This run uses the ASAP7 PDK with modified .lib files. The gates' delay, capacitance and power values were changed, so the results differ from those of the original ASAP7. The other PDK files (.lef, .gds, wire RC) are unchanged.

[config.mk]
export PLATFORM = asap7
export DESIGN_NAME = cascade_controller
export DESIGN_NICKNAME = d
export VERILOG_FILES = /design/src/rtl/cascade_controller_pkg.sv /design/src/rtl/cascade_controller.sv
export SDC_FILE = /design/constraint.sdc
export NUM_CORES = 1
export LEC_CHECK = 0
export BUFFER_PORTS_ARGS = -buffer_cell BUFx2_ASAP7_75t_R
export CORE_UTILIZATION = 25
export CORNER = TC
export CTS_CLUSTER_DIAMETER = 25
export CTS_CLUSTER_SIZE = 10
export DETAILED_ROUTE_END_ITERATION = 7
export PLACE_DENSITY = 0.55
export SETUP_SLACK_MARGIN = 15.0
export SLEW_MARGIN = 30
export SYNTH_ARGS = -nofsm -noshare
export SYNTH_HDL_FRONTEND = slang
export SYNTH_SLANG_ARGS = --single-unit
export TC_NLDM_LIB_FILES = /design/modified/asap7sc7p5t_AO_RVT_TT_nldm_211120.lib /design/modified/asap7sc7p5t_INVBUF_RVT_TT_nldm_220122.lib /design/modified/asap7sc7p5t_OA_RVT_TT_nldm_211120.lib /design/modified/asap7sc7p5t_SIMPLE_RVT_TT_nldm_211120.lib /design/modified/asap7sc7p5t_SEQ_RVT_TT_nldm_220123.lib
[constraint.sdc]
# times in ps, capacitances in fF
create_clock -name clk -period 600 [get_ports clk]
set_clock_uncertainty 15 [all_clocks]
set_input_delay 60 -clock clk [delete_from_list [all_inputs] [get_ports clk]]
set_output_delay 60 -clock clk [all_outputs]
set_load 2 [all_outputs]
[src/rtl/cascade_controller_pkg.sv]
// Shared definitions for the cascade controller: FSM state encoding and the
// layout of one stage-table entry in the cascade ROM.
package cascade_controller_pkg;

    // Controller states
    typedef enum logic [2:0] {
        StIdle    = 3'd0,
        StTblWait = 3'd1,
        StTblRead = 3'd2,
        StSeStart = 3'd3,
        StSeWait  = 3'd4,
        StResult  = 3'd5
    } state_e;

    // Words per stage entry; word 3 is reserved and never fetched.
    localparam int unsigned StageStride = 4;

    // Word offsets inside one stage entry
    localparam logic [1:0] WordBase   = 2'd0;
    localparam logic [1:0] WordThresh = 2'd1;
    localparam logic [1:0] WordCount  = 2'd2;

endpackage

[src/rtl/cascade_controller.sv]
// Cascade controller: walks the stage table of one detection window, fetching
// each stage entry from the cascade ROM (one wait cycle per word), launching
// the stage evaluator, and early-rejecting on the first failed stage.
// Optional build macro CASCADE_STATS_EN adds saturating window/face counters
// (stat_windows, stat_faces) that advance on each result handshake.
module cascade_controller
    import cascade_controller_pkg::*;
#(
    parameter int unsigned DATA_WIDTH = 32,
    parameter int unsigned ADDR_WIDTH = 17
) (
    input  logic                         clk,
    input  logic                         rst_n,
    // Window request
    input  logic                         win_valid,
    output logic                         win_ready,
    input  logic [9:0]                   win_x,
    input  logic [9:0]                   win_y,
    input  logic [7:0]                   num_stages,
    input  logic [ADDR_WIDTH-1:0]        stage_table_base,
    // Stage-table read port
    output logic [ADDR_WIDTH-1:0]        tbl_addr,
    input  logic [DATA_WIDTH-1:0]        tbl_data,
    // Stage evaluator interface
    output logic                         se_start,
    output logic [ADDR_WIDTH-1:0]        se_base_addr,
    output logic signed [DATA_WIDTH-1:0] se_threshold,
    output logic [15:0]                  se_num_classifiers,
    input  logic                         se_done,
    input  logic                         se_passed,
    // Result
    output logic                         res_valid,
    input  logic                         res_ready,
    output logic                         res_face,
    output logic [7:0]                   res_stages,
    output logic [9:0]                   res_x,
    output logic [9:0]                   res_y
`ifdef CASCADE_STATS_EN
    ,
    output logic [31:0]                  stat_windows,
    output logic [31:0]                  stat_faces
`endif
);

    state_e state_q, state_d;

    // Window context captured on accept
    logic [9:0]            x_q, y_q;
    logic [7:0]            num_stages_q;
    logic [ADDR_WIDTH-1:0] table_base_q;
    logic [7:0]            stage_idx_q;

    // Table fetch pointer
    logic [ADDR_WIDTH-1:0] tbl_addr_q;
    logic [1:0]            word_idx_q;

    // Parameters of the stage currently being evaluated
    logic [ADDR_WIDTH-1:0]        se_base_q;
    logic signed [DATA_WIDTH-1:0] se_thresh_q;
    logic [15:0]                  se_count_q;

    // Result fields
    logic       res_face_q;
    logic [7:0] res_stages_q;

    logic                  win_accept;
    logic                  res_accept;
    logic [7:0]            stage_idx_inc;
    logic                  last_stage;
    logic [ADDR_WIDTH-1:0] next_entry_addr;

    assign win_accept    = win_valid && (state_q == StIdle);
    assign res_accept    = res_ready && (state_q == StResult);
    assign stage_idx_inc = stage_idx_q + 8'd1;
    assign last_stage    = (stage_idx_inc == num_stages_q);
    // Truncation to ADDR_WIDTH gives the required modulo-2^ADDR_WIDTH wrap.
    assign next_entry_addr = table_base_q +
                             ADDR_WIDTH'(StageStride) * ADDR_WIDTH'(stage_idx_inc);

    // State register
    always_ff @(posedge clk or negedge rst_n) begin
        if (!rst_n) begin
            state_q <= StIdle;
        end else begin
            state_q <= state_d;
        end
    end

    // Next-state logic
    always_comb begin
        state_d = state_q;
        unique case (state_q)
            StIdle: begin
                if (win_valid) begin
                    state_d = (num_stages == 8'd0) ? StResult : StTblWait;
                end
            end
            StTblWait: state_d = StTblRead;
            StTblRead: state_d = (word_idx_q == WordCount) ? StSeStart : StTblWait;
            StSeStart: state_d = StSeWait;
            StSeWait: begin
                if (se_done) begin
                    if (!se_passed || last_stage) begin
                        state_d = StResult;
                    end else begin
                        state_d = StTblWait;
                    end
                end
            end
            StResult: begin
                if (res_ready) begin
                    state_d = StIdle;
                end
            end
            default: state_d = StIdle;
        endcase
    end

    // Moore outputs decoded from the state
    always_comb begin
        win_ready = (state_q == StIdle);
        se_start  = (state_q == StSeStart);
        res_valid = (state_q == StResult);
    end

    // Window context and stage index
    always_ff @(posedge clk or negedge rst_n) begin
        if (!rst_n) begin
            x_q          <= '0;
            y_q          <= '0;
            num_stages_q <= '0;
            table_base_q <= '0;
            stage_idx_q  <= '0;
        end else if (win_accept) begin
            x_q          <= win_x;
            y_q          <= win_y;
            num_stages_q <= num_stages;
            table_base_q <= stage_table_base;
            stage_idx_q  <= '0;
        end else if (state_q == StSeWait && se_done && se_passed) begin
            stage_idx_q  <= stage_idx_inc;
        end
    end

    // Table fetch pointer: word 0 of entry 0 on accept, then word-by-word
    always_ff @(posedge clk or negedge rst_n) begin
        if (!rst_n) begin
            tbl_addr_q <= '0;
            word_idx_q <= WordBase;
        end else if (win_accept) begin
            tbl_addr_q <= stage_table_base;
            word_idx_q <= WordBase;
        end else if (state_q == StTblRead && word_idx_q != WordCount) begin
            tbl_addr_q <= tbl_addr_q + 1'b1;
            word_idx_q <= word_idx_q + 2'd1;
        end else if (state_q == StSeWait && se_done && se_passed && !last_stage) begin
            tbl_addr_q <= next_entry_addr;
            word_idx_q <= WordBase;
        end
    end

    // Stage parameters, only written in TBL_READ so they hold through SE_WAIT
    always_ff @(posedge clk or negedge rst_n) begin
        if (!rst_n) begin
            se_base_q   <= '0;
            se_thresh_q <= '0;
            se_count_q  <= '0;
        end else if (state_q == StTblRead) begin
            case (word_idx_q)
                WordBase:   se_base_q   <= tbl_data[ADDR_WIDTH-1:0];
                WordThresh: se_thresh_q <= $signed(tbl_data);
                default:    se_count_q  <= tbl_data[15:0];
            endcase
        end
    end

    // Result fields: set when entering RESULT, held until the handshake
    always_ff @(posedge clk or negedge rst_n) begin
        if (!rst_n) begin
            res_face_q   <= 1'b0;
            res_stages_q <= '0;
        end else if (win_accept && num_stages == 8'd0) begin
            res_face_q   <= 1'b1;
            res_stages_q <= '0;
        end else if (state_q == StSeWait && se_done) begin
            if (!se_passed) begin
                res_face_q   <= 1'b0;
                res_stages_q <= stage_idx_q;
            end else if (last_stage) begin
                res_face_q   <= 1'b1;
                res_stages_q <= stage_idx_inc;
            end
        end
    end

    assign tbl_addr           = tbl_addr_q;
    assign se_base_addr       = se_base_q;
    assign se_threshold       = se_thresh_q;
    assign se_num_classifiers = se_count_q;
    assign res_face           = res_face_q;
    assign res_stages         = res_stages_q;
    assign res_x              = x_q;
    assign res_y              = y_q;

`ifdef CASCADE_STATS_EN
    logic [31:0] stat_windows_q, stat_faces_q;

    // Saturating result counters
    always_ff @(posedge clk or negedge rst_n) begin
        if (!rst_n) begin
            stat_windows_q <= '0;
            stat_faces_q   <= '0;
        end else if (res_accept) begin
            if (stat_windows_q != '1) begin
                stat_windows_q <= stat_windows_q + 32'd1;
            end
            if (res_face_q && stat_faces_q != '1) begin
                stat_faces_q <= stat_faces_q + 32'd1;
            end
        end
    end

    assign stat_windows = stat_windows_q;
    assign stat_faces   = stat_faces_q;
`else
    // Handshake decode only feeds the counters.
    logic unused_res_accept;
    assign unused_res_accept = res_accept;
`endif

endmodule

[asap7_excerpts/config.mk]
# Some lines of asap7/config.mk
# A value set with ?= is a default, which the design's own settings replace.
export DONT_USE_CELLS          = *x1p*_ASAP7* *xp*_ASAP7*
export DONT_USE_CELLS          += SDF* ICG*
export IO_PLACER_H             ?= M4
export IO_PLACER_V             ?= M5
export PLACE_DENSITY ?= 0.60
export MIN_ROUTING_LAYER       ?= M2
export MIN_CLK_ROUTING_LAYER   ?= M4
export MAX_ROUTING_LAYER       ?= M7
[asap7_excerpts/tech.lef]
# Some lines of asap7/lef/asap7_tech_1x_201209.lef
LAYER M1
  TYPE ROUTING ;
  DIRECTION VERTICAL ;
  PITCH 0.036 ;
  WIDTH 0.018 ;
END M1
LAYER M2
  TYPE ROUTING ;
  DIRECTION HORIZONTAL ;
  WIDTH 0.018 ;
  PITCH 0.045 0.036 ;
END M2
LAYER M3
  TYPE ROUTING ;
  DIRECTION VERTICAL ;
  PITCH 0.036 ;
  WIDTH 0.018 ;
END M3
LAYER M4
  TYPE ROUTING ;
  DIRECTION HORIZONTAL ;
  PITCH 0.048 ;
  WIDTH 0.024 ;
END M4
LAYER M5
  TYPE ROUTING ;
  DIRECTION VERTICAL ;
  PITCH 0.048 ;
  WIDTH 0.024 ;
END M5
LAYER M6
  TYPE ROUTING ;
  DIRECTION HORIZONTAL ;
  PITCH 0.064 ;
  WIDTH 0.032 ;
END M6
LAYER M7
  TYPE ROUTING ;
  DIRECTION VERTICAL ;
  PITCH 0.064 ;
  WIDTH 0.032 ;
  TYPE ROUTING ;
  DIRECTION VERTICAL ;
END M7
# Some lines of asap7/lef/asap7sc7p5t_28_R_1x_220121a.lef
SITE asap7sc7p5t
  CLASS CORE ;
  SIZE 0.054 BY 0.270 ;
END asap7sc7p5t
[asap7_excerpts/setRC.tcl]
# Some lines of asap7/setRC.tcl
# kohm/um and fF/um, for estimates until the routed wires are extracted.
set_layer_rc -layer M2 -resistance 4.62311E-02 -capacitance 1.84542E-01
set_layer_rc -layer M3 -resistance 3.63251E-02 -capacitance 1.53955E-01
set_layer_rc -layer M4 -resistance 2.03083E-02 -capacitance 1.89434E-01
set_layer_rc -layer M5 -resistance 1.93005E-02 -capacitance 1.71593E-01
set_layer_rc -layer M6 -resistance 1.18619E-02 -capacitance 1.76146E-01
set_layer_rc -layer M7 -resistance 1.25311E-02 -capacitance 1.47030E-01
set_wire_rc -signal -resistance 3.23151E-02 -capacitance 1.73323E-01
set_wire_rc -clock -resistance 5.13971E-02 -capacitance 1.44549E-01
[asap7_excerpts/modified/cells.lib]
/* modified .lib (not the original values) */
/* Excerpt of the modified library that the flow read. It holds, for a selection of cell families,
   the type with the most instances after synthesis of the first run. Some cells of the worst setup
   path after synthesis of the first run are included. Some of that path's arcs have their delay
   table, with only the index points near the path's slews and loads. Where several tables fit an
   arc's edges, the slowest sets its delay; tables that set no delay on this path are left out. The
   other tables are samples, cut to their first index points. All files have the units and
   conditions of the first. Other cells, attributes and tables are omitted. */
/* /design/modified/asap7sc7p5t_AO_RVT_TT_nldm_211120.lib (modified) */
library (asap7sc7p5t_AO_RVT_TT_nldm_211120) {
  delay_model : table_lookup;
  capacitive_load_unit (1,ff);
  leakage_power_unit : "1pW";
  time_unit : "1ps";
  voltage_unit : "1V";
  nom_voltage : 0.7;
  lu_table_template (delay_template_7x7_x1) {
    variable_1 : input_net_transition;
    variable_2 : total_output_net_capacitance;
  }
  power_lut_template (power_template_7x7_x1) {
    variable_1 : input_transition_time;
    variable_2 : total_output_net_capacitance;
  }
  cell (AO21x1_ASAP7_75t_R) {
    area : 0.08748;
    leakage_power () {
      value : 101.92;
    }
    pin (Y) {
      direction : output;
      function : "(A1 * A2) + (B)";
      internal_power () {
        related_pin : "B";
        when : "(!A1 * !A2)";
        rise_power (power_template_7x7_x1) {
          index_1 ("5, 10");
          index_2 ("0.72, 1.44");
          values ( \
            "0.109158, 0.113536", \
            "0.104665, 0.108796" \
          );
        }
      }
    }
    pin (A1) {
      direction : input;
      capacitance : 0.511543;
    }
    pin (A2) {
      direction : input;
      capacitance : 0.524418;
    }
    pin (B) {
      direction : input;
      capacitance : 0.525078;
    }
  }
  cell (AO222x2_ASAP7_75t_R) {
    area : 0.17496;
    pin (Y) {
      direction : output;
      function : "(A1 * A2) + (B1 * B2) + (C1 * C2)";
      timing () {
        related_pin : "B1";
        timing_sense : positive_unate;
        timing_type : combinational;
        when : "(A1 * !A2 * B2 * C1 * !C2)";
        cell_fall (delay_template_7x7_x1) {
          index_1 ("10, 20");
          index_2 ("1.44, 2.88");
          values ( \
            "40.0796, 44.2103", \
            "42.2654, 46.3781" \
          );
        }
      }
    }
    pin (A1) {
      direction : input;
      capacitance : 0.504122;
    }
    pin (A2) {
      direction : input;
      capacitance : 0.473493;
    }
    pin (B1) {
      direction : input;
      capacitance : 0.500846;
    }
    pin (B2) {
      direction : input;
      capacitance : 0.459122;
    }
    pin (C1) {
      direction : input;
      capacitance : 0.542012;
    }
    pin (C2) {
      direction : input;
      capacitance : 0.502124;
    }
  }
}
/* /design/modified/asap7sc7p5t_INVBUF_RVT_TT_nldm_220122.lib (modified) */
library (asap7sc7p5t_INVBUF_RVT_TT_nldm_211120) {
  lu_table_template (delay_template_7x7_x1) {
    variable_1 : input_net_transition;
    variable_2 : total_output_net_capacitance;
  }
  cell (BUFx2_ASAP7_75t_R) {
    area : 0.0729;
    leakage_power () {
      value : 94.1339;
    }
    pin (Y) {
      direction : output;
      function : "A";
    }
    pin (A) {
      direction : input;
      capacitance : 0.59305;
    }
  }
  cell (BUFx3_ASAP7_75t_R) {
    area : 0.08748;
    pin (Y) {
      direction : output;
      function : "A";
      timing () {
        related_pin : "A";
        timing_sense : positive_unate;
        timing_type : combinational;
        cell_fall (delay_template_7x7_x1) {
          index_1 ("10, 20, 40");
          index_2 ("1.44, 2.88, 5.76");
          values ( \
            "17.0496, 19.1268, 22.6209", \
            "20.4809, 22.5399, 26.0147", \
            "26.2526, 28.4186, 32.0086" \
          );
        }
      }
    }
    pin (A) {
      direction : input;
      capacitance : 0.698845;
    }
  }
  cell (INVx1_ASAP7_75t_R) {
    area : 0.04374;
    leakage_power () {
      value : 36.8343;
    }
    pin (Y) {
      direction : output;
      function : "!A";
      timing () {
        related_pin : "A";
        timing_sense : negative_unate;
        timing_type : combinational;
        cell_fall (delay_template_7x7_x1) {
          index_1 ("20, 40");
          index_2 ("0.72, 1.44, 2.88, 5.76");
          values ( \
            "11.2178, 14.8455, 20.4259, 30.7437", \
            "14.7286, 19.7831, 27.2874, 38.9044" \
          );
        }
      }
    }
    pin (A) {
      direction : input;
      capacitance : 0.52074;
    }
  }
}
/* /design/modified/asap7sc7p5t_OA_RVT_TT_nldm_211120.lib (modified) */
library (asap7sc7p5t_OA_RVT_TT_nldm_211120) {
  lu_table_template (delay_template_7x7_x1) {
    variable_1 : input_net_transition;
    variable_2 : total_output_net_capacitance;
  }
  cell (OA211x2_ASAP7_75t_R) {
    area : 0.11664;
    pin (Y) {
      direction : output;
      function : "(A1 * B * C) + (A2 * B * C)";
      timing () {
        related_pin : "A2";
        timing_sense : positive_unate;
        timing_type : combinational;
        cell_fall (delay_template_7x7_x1) {
          index_1 ("20, 40, 80");
          index_2 ("1.44, 2.88");
          values ( \
            "52.2585, 58.0316", \
            "61.9828, 67.6844", \
            "77.8094, 83.8031" \
          );
        }
      }
    }
    pin (A1) {
      direction : input;
      capacitance : 0.42464;
    }
    pin (A2) {
      direction : input;
      capacitance : 0.44971;
    }
    pin (B) {
      direction : input;
      capacitance : 0.342616;
    }
    pin (C) {
      direction : input;
      capacitance : 0.351875;
    }
  }
  cell (OA21x2_ASAP7_75t_R) {
    area : 0.10206;
    leakage_power () {
      value : 225.834;
    }
    pin (Y) {
      direction : output;
      function : "(A1 * B) + (A2 * B)";
    }
    pin (A1) {
      direction : input;
      capacitance : 0.482575;
    }
    pin (A2) {
      direction : input;
      capacitance : 0.508855;
    }
    pin (B) {
      direction : input;
      capacitance : 0.498209;
    }
  }
}
/* /design/modified/asap7sc7p5t_SIMPLE_RVT_TT_nldm_211120.lib (modified) */
library (asap7sc7p5t_SIMPLE_RVT_TT_nldm_211120) {
  lu_table_template (delay_template_7x7_x1) {
    variable_1 : input_net_transition;
    variable_2 : total_output_net_capacitance;
  }
  power_lut_template (power_template_7x7_x1) {
    variable_1 : input_transition_time;
    variable_2 : total_output_net_capacitance;
  }
  cell (AND3x1_ASAP7_75t_R) {
    area : 0.08748;
    leakage_power () {
      value : 134.011;
    }
    pin (Y) {
      direction : output;
      function : "(A * B * C)";
      timing () {
        related_pin : "A";
        timing_sense : positive_unate;
        timing_type : combinational;
        cell_rise (delay_template_7x7_x1) {
          index_1 ("5, 10");
          index_2 ("0.72, 1.44, 2.88");
          values ( \
            "31.3216, 36.7304, 45.9805", \
            "33.1746, 38.651, 47.7949" \
          );
        }
      }
    }
    pin (A) {
      direction : input;
      capacitance : 0.57796;
    }
    pin (B) {
      direction : input;
      capacitance : 0.541955;
    }
    pin (C) {
      direction : input;
      capacitance : 0.541244;
    }
  }
  cell (FAx1_ASAP7_75t_R) {
    area : 0.20412;
    leakage_power () {
      value : 201.58;
    }
    pin (CON) {
      direction : output;
      function : "(!A * !B) + (!A * !CI) + (!B * !CI)";
      timing () {
        related_pin : "CI";
        timing_sense : negative_unate;
        timing_type : combinational;
        when : "(!A * B)";
        cell_rise (delay_template_7x7_x1) {
          index_1 ("10, 20");
          index_2 ("1.44, 2.88");
          values ( \
            "23.8074, 34.3235", \
            "26.6642, 37.1659" \
          );
        }
      }
    }
    pin (SN) {
      direction : output;
      function : "(A * B * !CI) + (A * !B * CI) + (!A * B * CI) + (!A * !B * !CI)";
    }
    pin (A) {
      direction : input;
      capacitance : 1.71734;
    }
    pin (B) {
      direction : input;
      capacitance : 1.87691;
    }
    pin (CI) {
      direction : input;
      capacitance : 1.40479;
    }
  }
  cell (NAND2x1_ASAP7_75t_R) {
    area : 0.08748;
    leakage_power () {
      value : 57.4784;
    }
    pin (Y) {
      direction : output;
      function : "(!A) + (!B)";
      timing () {
        related_pin : "A";
        timing_sense : negative_unate;
        timing_type : combinational;
        cell_rise (delay_template_7x7_x1) {
          index_1 ("5, 10");
          index_2 ("0.72, 1.44, 2.88");
          values ( \
            "9.44316, 12.1406, 17.4017", \
            "11.0042, 13.7901, 19.0337" \
          );
        }
      }
    }
    pin (A) {
      direction : input;
      capacitance : 1.21793;
    }
    pin (B) {
      direction : input;
      capacitance : 1.21811;
    }
  }
  cell (NOR2x1_ASAP7_75t_R) {
    area : 0.08748;
    leakage_power () {
      value : 107.502;
    }
    pin (Y) {
      direction : output;
      function : "(!A * !B)";
      timing () {
        related_pin : "A";
        timing_sense : negative_unate;
        timing_type : combinational;
        cell_rise (delay_template_7x7_x1) {
          index_1 ("5, 10");
          index_2 ("0.72, 1.44, 2.88");
          values ( \
            "14.434, 18.7974, 27.3933", \
            "16.7724, 21.1703, 29.8108" \
          );
        }
      }
      internal_power () {
        related_pin : "B";
        rise_power (power_template_7x7_x1) {
          index_1 ("5, 10");
          index_2 ("0.72, 1.44");
          values ( \
            "0.260012, 0.265108", \
            "0.251769, 0.25961" \
          );
        }
      }
    }
    pin (A) {
      direction : input;
      capacitance : 0.951292;
    }
    pin (B) {
      direction : input;
      capacitance : 0.966321;
    }
  }
  cell (OR2x2_ASAP7_75t_R) {
    area : 0.08748;
    pin (Y) {
      direction : output;
      function : "(A) + (B)";
      timing () {
        related_pin : "B";
        timing_sense : positive_unate;
        timing_type : combinational;
        cell_fall (delay_template_7x7_x1) {
          index_1 ("40, 80, 160");
          index_2 ("1.44, 2.88");
          values ( \
            "42.2479, 46.6622", \
            "52.9019, 57.5132", \
            "67.4412, 72.4378" \
          );
        }
      }
    }
    pin (A) {
      direction : input;
      capacitance : 0.57259;
    }
    pin (B) {
      direction : input;
      capacitance : 0.588463;
    }
  }
  cell (OR3x1_ASAP7_75t_R) {
    area : 0.08748;
    leakage_power () {
      value : 67.1748;
    }
    pin (Y) {
      direction : output;
      function : "(A) + (B) + (C)";
    }
    pin (A) {
      direction : input;
      capacitance : 0.668405;
    }
    pin (B) {
      direction : input;
      capacitance : 0.62496;
    }
    pin (C) {
      direction : input;
      capacitance : 0.625283;
    }
  }
  cell (TIEHIx1_ASAP7_75t_R) {
    area : 0.04374;
    leakage_power () {
      value : 0.657625;
    }
    pin (H) {
      direction : output;
      function : "1";
    }
  }
  cell (XNOR2x2_ASAP7_75t_R) {
    area : 0.16038;
    leakage_power () {
      value : 250.729;
    }
    pin (Y) {
      direction : output;
      function : "(A * B) + (!A * !B)";
      timing () {
        related_pin : "A";
        timing_sense : positive_unate;
        timing_type : combinational;
        when : "B";
        cell_rise (delay_template_7x7_x1) {
          index_1 ("5, 10");
          index_2 ("1.44, 2.88, 5.76");
          values ( \
            "22.791, 26.6373, 33.2426", \
            "23.9926, 27.8385, 34.4451" \
          );
        }
      }
    }
    pin (A) {
      direction : input;
      capacitance : 0.972655;
    }
    pin (B) {
      direction : input;
      capacitance : 0.940348;
    }
  }
}
/* /design/modified/asap7sc7p5t_SEQ_RVT_TT_nldm_220123.lib (modified) */
library (asap7sc7p5t_SEQ_RVT_TT_nldm_220123) {
  lu_table_template (delay_template_7x7) {
    variable_1 : input_net_transition;
    variable_2 : total_output_net_capacitance;
  }
  power_lut_template (passive_power_template_7x1) {
    variable_1 : input_transition_time;
  }
  cell (DFFASRHQNx1_ASAP7_75t_R) {
    area : 0.37908;
    leakage_power () {
      value : 320.296;
    }
    pin (QN) {
      direction : output;
      function : "IQN";
      timing () {
        related_pin : "CLK";
        timing_sense : non_unate;
        timing_type : rising_edge;
        cell_rise (delay_template_7x7) {
          index_1 ("5, 10");
          index_2 ("1.44, 2.88");
          values ( \
            "84.7089, 97.5024", \
            "87.2934, 100.096" \
          );
        }
      }
    }
    pin (CLK) {
      direction : input;
      capacitance : 0.55085;
      internal_power () {
        when : "(!D * !RESETN * !SETN * !QN)";
        rise_power (passive_power_template_7x1) {
          index_1 ("5, 10");
          values ( \
            "0.245653, 0.242979" \
          );
        }
      }
    }
    pin (D) {
      direction : input;
      capacitance : 0.668398;
    }
    pin (RESETN) {
      direction : input;
      capacitance : 0.88035;
    }
    pin (SETN) {
      direction : input;
      capacitance : 1.28455;
    }
    ff (IQN,IQNN) {
      clear : "!SETN";
      clocked_on : "CLK";
      next_state : "!D";
      preset : "!RESETN";
    }
  }
}
The following results are with the modified .lib, not the original.
### Cells and area after synthesis of the first run, for the excerpt's cell types

Instances and area
* DFFASRHQNx1: number 149, area 56.483 µm²
* INVx1: number 140, area 6.124 µm²
* AO21x1: number 139, area 12.160 µm²
* NOR2x1: number 92, area 8.048 µm²
* BUFx2: number 56, area 4.082 µm²
* AND3x1: number 37, area 3.237 µm²
* OR3x1: number 32, area 2.799 µm²
* OA21x2: number 27, area 2.756 µm²
* OA211x2: number 24, area 2.799 µm²
* NAND2x1: number 23, area 2.012 µm²
* XNOR2x2: number 21, area 3.368 µm²
* OR2x2: number 10, area 0.875 µm²
* FAx1: number 2, area 0.408 µm²
* AO222x2: number 1, area 0.175 µm²
* BUFx3: number 1, area 0.087 µm²
* TIEHIx1: number 1, area 0.044 µm²
* types not in the excerpt (17): number 102, area 12.583 µm²
* all cells: number 857, area 118.040 µm²

### Worst setup path after synthesis of the first run, arc by arc

OpenSTA, ideal clock, no wires.

* kind: register -> register
* clock arrival at the launching flip-flop: 0.0 ps

Arcs
* DFFASRHQNx1: arc CLK to QN, edge in and out rise to rise, input transition 0.0 ps, output load 2.33 fF, arc delay 90.0 ps, output arrival 90.0 ps
* BUFx2: arc A to Y, edge in and out rise to rise, input transition 51.5 ps, output load 8.08 fF, arc delay 40.9 ps, output arrival 130.9 ps
* INVx1: arc A to Y, edge in and out rise to fall, input transition 36.8 ps, output load 2.11 fF, arc delay 22.4 ps, output arrival 153.2 ps
* OR2x2: arc A to Y, edge in and out fall to fall, input transition 25.0 ps, output load 1.40 fF, arc delay 36.0 ps, output arrival 189.2 ps
* FAx1: arc CI to CON, edge in and out fall to rise, input transition 15.9 ps, output load 2.44 fF, arc delay 32.8 ps, output arrival 222.0 ps
* FAx1: arc CI to CON, edge in and out rise to fall, input transition 61.0 ps, output load 2.93 fF, arc delay 41.2 ps, output arrival 263.2 ps
* OR2x2: arc B to Y, edge in and out fall to fall, input transition 52.5 ps, output load 0.50 fF, arc delay 42.7 ps, output arrival 305.8 ps
* AO222x2: arc B1 to Y, edge in and out fall to fall, input transition 12.1 ps, output load 0.49 fF, arc delay 37.8 ps, output arrival 343.6 ps
* OA21x2: arc B to Y, edge in and out fall to fall, input transition 12.3 ps, output load 2.81 fF, arc delay 32.7 ps, output arrival 376.3 ps
* OA21x2: arc A1 to Y, edge in and out fall to fall, input transition 23.3 ps, output load 3.72 fF, arc delay 49.0 ps, output arrival 425.3 ps
* OA211x2: arc A2 to Y, edge in and out fall to fall, input transition 27.7 ps, output load 0.62 fF, arc delay 52.8 ps, output arrival 478.1 ps
* OR4x1: arc B to Y, edge in and out fall to fall, input transition 18.7 ps, output load 0.34 fF, arc delay 44.6 ps, output arrival 522.6 ps
* OA211x2: arc B to Y, edge in and out fall to fall, input transition 14.3 ps, output load 0.70 fF, arc delay 52.8 ps, output arrival 575.5 ps
* BUFx3: arc A to Y, edge in and out fall to fall, input transition 19.0 ps, output load 0.66 fF, arc delay 19.0 ps, output arrival 594.5 ps

* arrival: 594.5 ps
* data required time: 573.5 ps
* setup slack: -21.0 ps

The following results are with the modified .lib, not the original.
==> results of run 1 <==
==> layout make-up <==
type / count / area share
timing repair buffer: 378 / 0.1766
sequential: 149 / 0.3472
tap: 160 / 0.02868
tie: 149 / 0.04006
clock buffer: 23 / 0.04481
clock inverter: 8 / 0.009858
inverter: 140 / 0.03782
multi-input combinational: 510 / 0.3149
==> synthesized netlist by cell type, drive strengths merged, types with 2 or more instances <==
master	instances	area share
OAI21	19	0.019
INV	140	0.052
OR4	7	0.0061
FA	2	0.0035
AOI21	8	0.0079
AO32	3	0.0030
OR2	10	0.0074
BUF	57	0.035
OA22	4	0.0049
DFFASRHQN	149	0.48
OA31	3	0.0056
AND2	23	0.017
OAI22	2	0.0025
OA21	27	0.023
AO21	139	0.10
AO221	9	0.011
NOR3	3	0.0041
AOI211	4	0.0059
OR5	5	0.0049
NAND2	23	0.017
AND4	3	0.0026
XNOR2	21	0.029
OA211	24	0.024
XOR2	6	0.0082
OR3	32	0.024
NOR2	92	0.068
AND3	37	0.027
==> critical path: stages, from the launching register on <==
cell and delay, ps:
DFFASRHQNx1 102, BUFx3 30, XNOR2x2 38, FAx1 36
FAx1 37, OR2x2 39, AO222x2 39, OA21x2 30
OA21x2 49, OA211x2 55, OR4x1 43, OA211x2 54
==> registers in the layout, summed over array words and instances, names as in the netlist <==
| name | count |
|---|---|
| word_idx_q | 2 |
| table_base_q | 17 |
| res_y | 10 |
| num_stages_q | 8 |
| se_base_addr | 17 |
| res_face | 1 |
| stage_idx_q | 8 |
| res_x | 10 |
| state_q | 3 |
| se_num_classifiers | 16 |
| res_stages | 8 |
| se_threshold | 32 |
| tbl_addr | 17 |
==> where the power goes <==
group          leakage [nW]  switching (mW)  total, mW  internal [mW]
registers              27.4           0.102      0.538          0.435
clock network          9.01           0.162      0.541          0.378
logic                  73.3           0.413      0.943          0.530
==> per-layer routing <==
metal  up-vias  GRT usage  share of wire
M1        3627          -              -
M2        5229     0.1655           0.42
M3         534     0.1229           0.44
M4         108    0.02710           0.11
M5           0    0.01337          0.028
M6           0          0              0
M7           -          0              0
==> worst paths after layout <==
kind                                 from               to  slack [ps]  depth (start not counted)
setup / recovery           stage_idx_q[1]     tbl_addr[15]          21                         11
hold / removal              num_stages[0]  num_stages_q[0]           3                          3
setup reg to reg           stage_idx_q[1]     tbl_addr[15]          21                         11
hold reg to reg             res_stages[6]    res_stages[6]          71                          1
max in group asynchronous           rst_n         res_x[9]         421                          5
min in group asynchronous           rst_n   stage_idx_q[2]          11                          4
==> kinds of logic after synthesis <==
group | Yosys count | synth area share
compound gates | 244 | 0.2129
xor+xnor | 27 | 0.03668
fa+ha+maj | 2 | 0.003458
buf+inv | 197 | 0.08720
flops | 149 | 0.4785
other cells | 1 | 0.0003706
simple gates | 237 | 0.1808
==> through the flow <==
stage,area [sq um],setup WS (ps),setup TNS [ps]
floorplan,124.6,-2.889,-2.889
global route,162.7,5.422,0
finish,162.7,20.89,0
CTS,161.8,18.21,0
detailed placement,143.2,11.03,0
global placement,143.2,9.272,0
==> timing repair <==
action                     in CTS  in global routing
setup endpoints to repair       2                  5
gates resized for setup         0                  1
cloned                          0                  0
pin swaps                       3                  7
hold buffers                  127                  0
hold endpoints to repair      170                  0
setup buffers                   5                  7
==> metrics.txt, run 1 <==
status completed; average vias per placed instance between 6 and 7; via count of the first global-routing pass a little under 9000; data required time of the critical path around 650 ps; Detail Route Antenna Nets 0; most common cell after layout, fill and taps aside BUFx2; number of failing setup endpoints in the final timing report 0; initial DRC count between 200 and 250; commonest non-fill, non-tap cells in the layout BUFx2, DFFASRHQNx1, TIEHIx1; async set or reset register ratio after synthesis 1.000; # nets final around 1400; clock tree from TritonCTS done; critical-path maximum fanout 5; Synth Area per Inst around 0.14 sq um; static leakage power approximately 110 nW; Max Buffers Root-to-Sink 2; Die Y 23.73 microns; area of the placeable core 467.7 sq um; sequential cell area in the final layout roughly 56 sq um; starting utilization of the core area 0.2524; peak supply drop about 0.0053 V; global-route wire length before repair between 4 and 5 mm; Synth Warn # 1; pin slew with the least headroom to its limit 161.1 ps; num ports ~200; count of buffers from port buffering approximately 200; Cell Rows 80; Achievable Freq about 1700 MHz; number of inserted diodes 0; floorplan die area roughly 560 sq um; total routed wirelength a little over 3 mm; gpl congestion roughly 0.54; Main synth FF type DFFASRHQNx1; nature of the critical path endpoint flip-flop; Worst EP arrival 631 ps; largest net degree at the start of global routing 66; library cells used by synthesis 33; Crit Path Category reg2reg; kind of path behind the tightest hold check in2reg; post-synthesis sequential area ratio 0.4785; Overall Power 2.021 mW; fin util 0.3478; WL M4 ~330 microns; length of routed wiring on M2 about 1.3 mm; Slew headroom 0.4967; clock latency on the worst-skew pair slightly below 80 ps; count of mapped cells out of synthesis about 860; area of the mapped netlist roughly 120 sq um; Inserted Clock Buffers 17; RSZ-0062 raised after global routing true; fraction of final layout cells sized beyond drive strength 1 0.3906; Final Hold Violating Endpoints 0; register bit count reported by yosys 149; clock transition at the registers of the reported paths between 10 and 15 ps; max-cap viol count 0; number of pins with negative max-slew slack in the final report 0; DR WL/cell about 2 microns; Min Clock Period, post-route just under 600 ps; non-filler instance count after layout about 1500; count of unresolved DRC violations after routing 0; M3 WL approximately 1.4 mm; Hold WS around 3.4 ps; Final Cycle Share 0.9652; area taken by multi-input logic gates between 50 and 60 sq um; ratio of total power to cell area 12430 nW/um^2; Worst Setup Start Kind flip-flop; clk sinks 149; Filler Cells Inserted between 2000 and 2500; horizontal die dimension ~24 microns; drt first pass iters 4; overall fraction of global-route tracks in use 0.06677; via total after detailed routing between 9000 and 10000; CTS Root Cell BUFx8; CTS H-Tree Depth 4; Area Growth Syn to Fin 37.82%; aggregate global routing overflow 0; DPL Wire Length approximately 2.2 mm; cell total after placement between 1000 and 1500
No activity file was read; power rests on OpenSTA's default activity.
==> run 2: changes to the inputs <==
Settings changed: CORE_MARGIN from default to 1, PLACE_DENSITY 0.55 to default.
The following results are with the modified .lib, not the original.
==> metrics.txt, run 2 (same netlist as run 1, synthesis figures left out) <==
status completed; Slew headroom 0.3175; gpl congestion 0.5358; via count of the first global-routing pass 8743; floorplan die area approximately 560 sq um; Worst EP arrival around 630 ps; Crit Path Category reg2reg; slowest stage delay, CP between 100 and 150 ps; max-cap viol count 0; horizontal die dimension between 20 and 25 microns; number of inserted diodes 0; commonest non-fill, non-tap cells in the layout BUFx2, DFFASRHQNx1, TIEHIx1; clock tree from TritonCTS done; DPL Wire Length about 2.2 mm; Overall Power 1.987 mW; fraction of final layout cells sized beyond drive strength 1 0.3874; num ports 197; Worst Setup Start Kind flip-flop; source of the worst register-to-register timing path tbl_addr[2]; pin slew with the least headroom to its limit roughly 220 ps; clock latency on the worst-skew pair 80 ps; static leakage power ~110 nW; Setup crit start tbl_addr[2]; Detail Route Antenna Nets 0; data required time of the critical path ~650 ps; critical-path maximum fanout 4; count of buffers from port buffering 196; largest net degree at the start of global routing 66; CTS H-Tree Depth 4; RSZ-0062 raised after global routing false; # nets final around 1400; number of pins with negative max-slew slack in the final report 0; starting utilization of the core area 0.2524; total routed wirelength 3.027 mm; post-layout instance area between 150 and 200 sq um; number of failing setup endpoints in the final timing report 0; Max Buffers Root-to-Sink 2; peak supply drop 0.005329 V; DR WL/cell 2.005 microns; overall fraction of global-route tracks in use 0.06609; via total after detailed routing around 9600; drt first pass iters 4; Inserted Clock Buffers 17; ratio of total power to cell area about 12000 nW/um^2; Achievable Freq roughly 1700 MHz; Die Y 23.73 microns; global-route wire length before repair between 4 and 5 mm; Final Hold Violating Endpoints 0; Min Clock Period, post-route about 580 ps; CTS Root Cell BUFx8; Area Growth Syn to Fin 36.86%; count of unresolved DRC violations after routing 0; Cell Rows 80; kind of path behind the tightest hold check in2async; Hold WS roughly 1.5 ps; non-filler instance count after layout ~1500; Slowest-stage cell, CP DFFASRHQNx1; Cell Chain, Critical Path OR5x1 > OR4x1 > OR5x1 > OR3x1 > OR3x1 > AND3x1 > OR4x1 > OA211x2; Final Cycle Share 0.9597; cell total after placement between 1000 and 1500; aggregate negative setup slack 0 ps; clk sinks 149; number of flip-flops in the largest register 32; nature of the critical path endpoint flip-flop; average vias per placed instance approximately 6.3; clock transition at the registers of the reported paths ~14 ps; most common cell after layout, fill and taps aside BUFx2; initial DRC count 199; aggregate global routing overflow 0; DP Area approximately 140 sq um; area of the placeable core around 470 sq um
==> run 2: cell count changes in the layout (fill, tap and decap cells not counted) <==
| cell | previous run | this run |
|---|---|---|
| BUFx3 | 49 | 44 |
| BUFx2 | 322 | 319 |
| INVx5 | 2 | 4 |
| INVx8 | 3 | 1 |
| BUFx24 | 4 | 3 |
| BUFx4f | 2 | 3 |
| BUFx6f | 6 | 7 |
| CKINVDCx8 | 2 | 1 |
| INVx1 | 139 | 140 |
| NOR2x1 | 92 | 91 |
| NOR2x2 | 0 | 1 |
==> run 2: layer usage <==
| metal | vias up | GRT usage | wire (microns) |
|---|---|---|---|
| M1 | 3613 | - | - |
| M2 | 5213 | 0.1545 | 1181 |
| M3 | 632 | 0.1208 | 1362 |
| M4 | 120 | 0.02889 | 348 |
| M5 | 0 | 0.02259 | 135 |
| M6 | 0 | 0 | 0 |
| M7 | - | 0 | 0 |
==> run 2: cell type report <==
cell class / count / area, sq um
Clock buffer: 23 / 6.969
Clock inverter: 8 / 1.239
Fill cell: 2163 / 306.2
Inverter: 140 / 6.153
Multi-Input combinational cell: 510 / 51.29
Sequential cell: 149 / 56.48
Tap cell: 160 / 4.666
Tie cell: 149 / 6.517
Timing Repair Buffer: 371 / 28.23
==> run 2: worst paths after layout <==
check	end	slack, ps	depth (start not counted)
max	tbl_addr[15]	24	8
min	se_threshold[15]	1	4
max reg2reg	tbl_addr[15]	24	8
min reg2reg	res_stages[2]	71	1
max in group asynchronous	tbl_addr[13]	482	4
min in group clk	state_q[0]	4	4
==> run 2: critical path, delay by kind of cell (launching register included) <==
kind,cells,cell delay (ps)
AND/OR/NAND/NOR,7,387
flip-flops,1,104
AO/OA/AOI/OAI,1,56
==> run 2: repair_timing <==
item / in CTS / in global routing
resized for setup: 0 / 2
endpoints found under the setup margin: 2 / 4
hold buffers: 125 / 0
setup buffers: 4 / 11
pin swaps: 2 / 7
endpoints found under the hold margin: 162 / 0
gates cloned: 0 / 0
==> run 2: report_power, final <==
group	internal, mW	switching (mW)
Sequential	0.435	0.102
Clock	0.356	0.157
Combinational	0.525	0.412
==> run 2: stage by stage <==
step / setup WS [ps] / utilization
finish: 24.17 / 0.3454
global route: 15.69 / 0.3454
CTS: 16.01 / 0.3425
detailed placement: 3.099 / 0.3047
global placement: 8.161 / 0.3047
floorplan: -2.889 / -
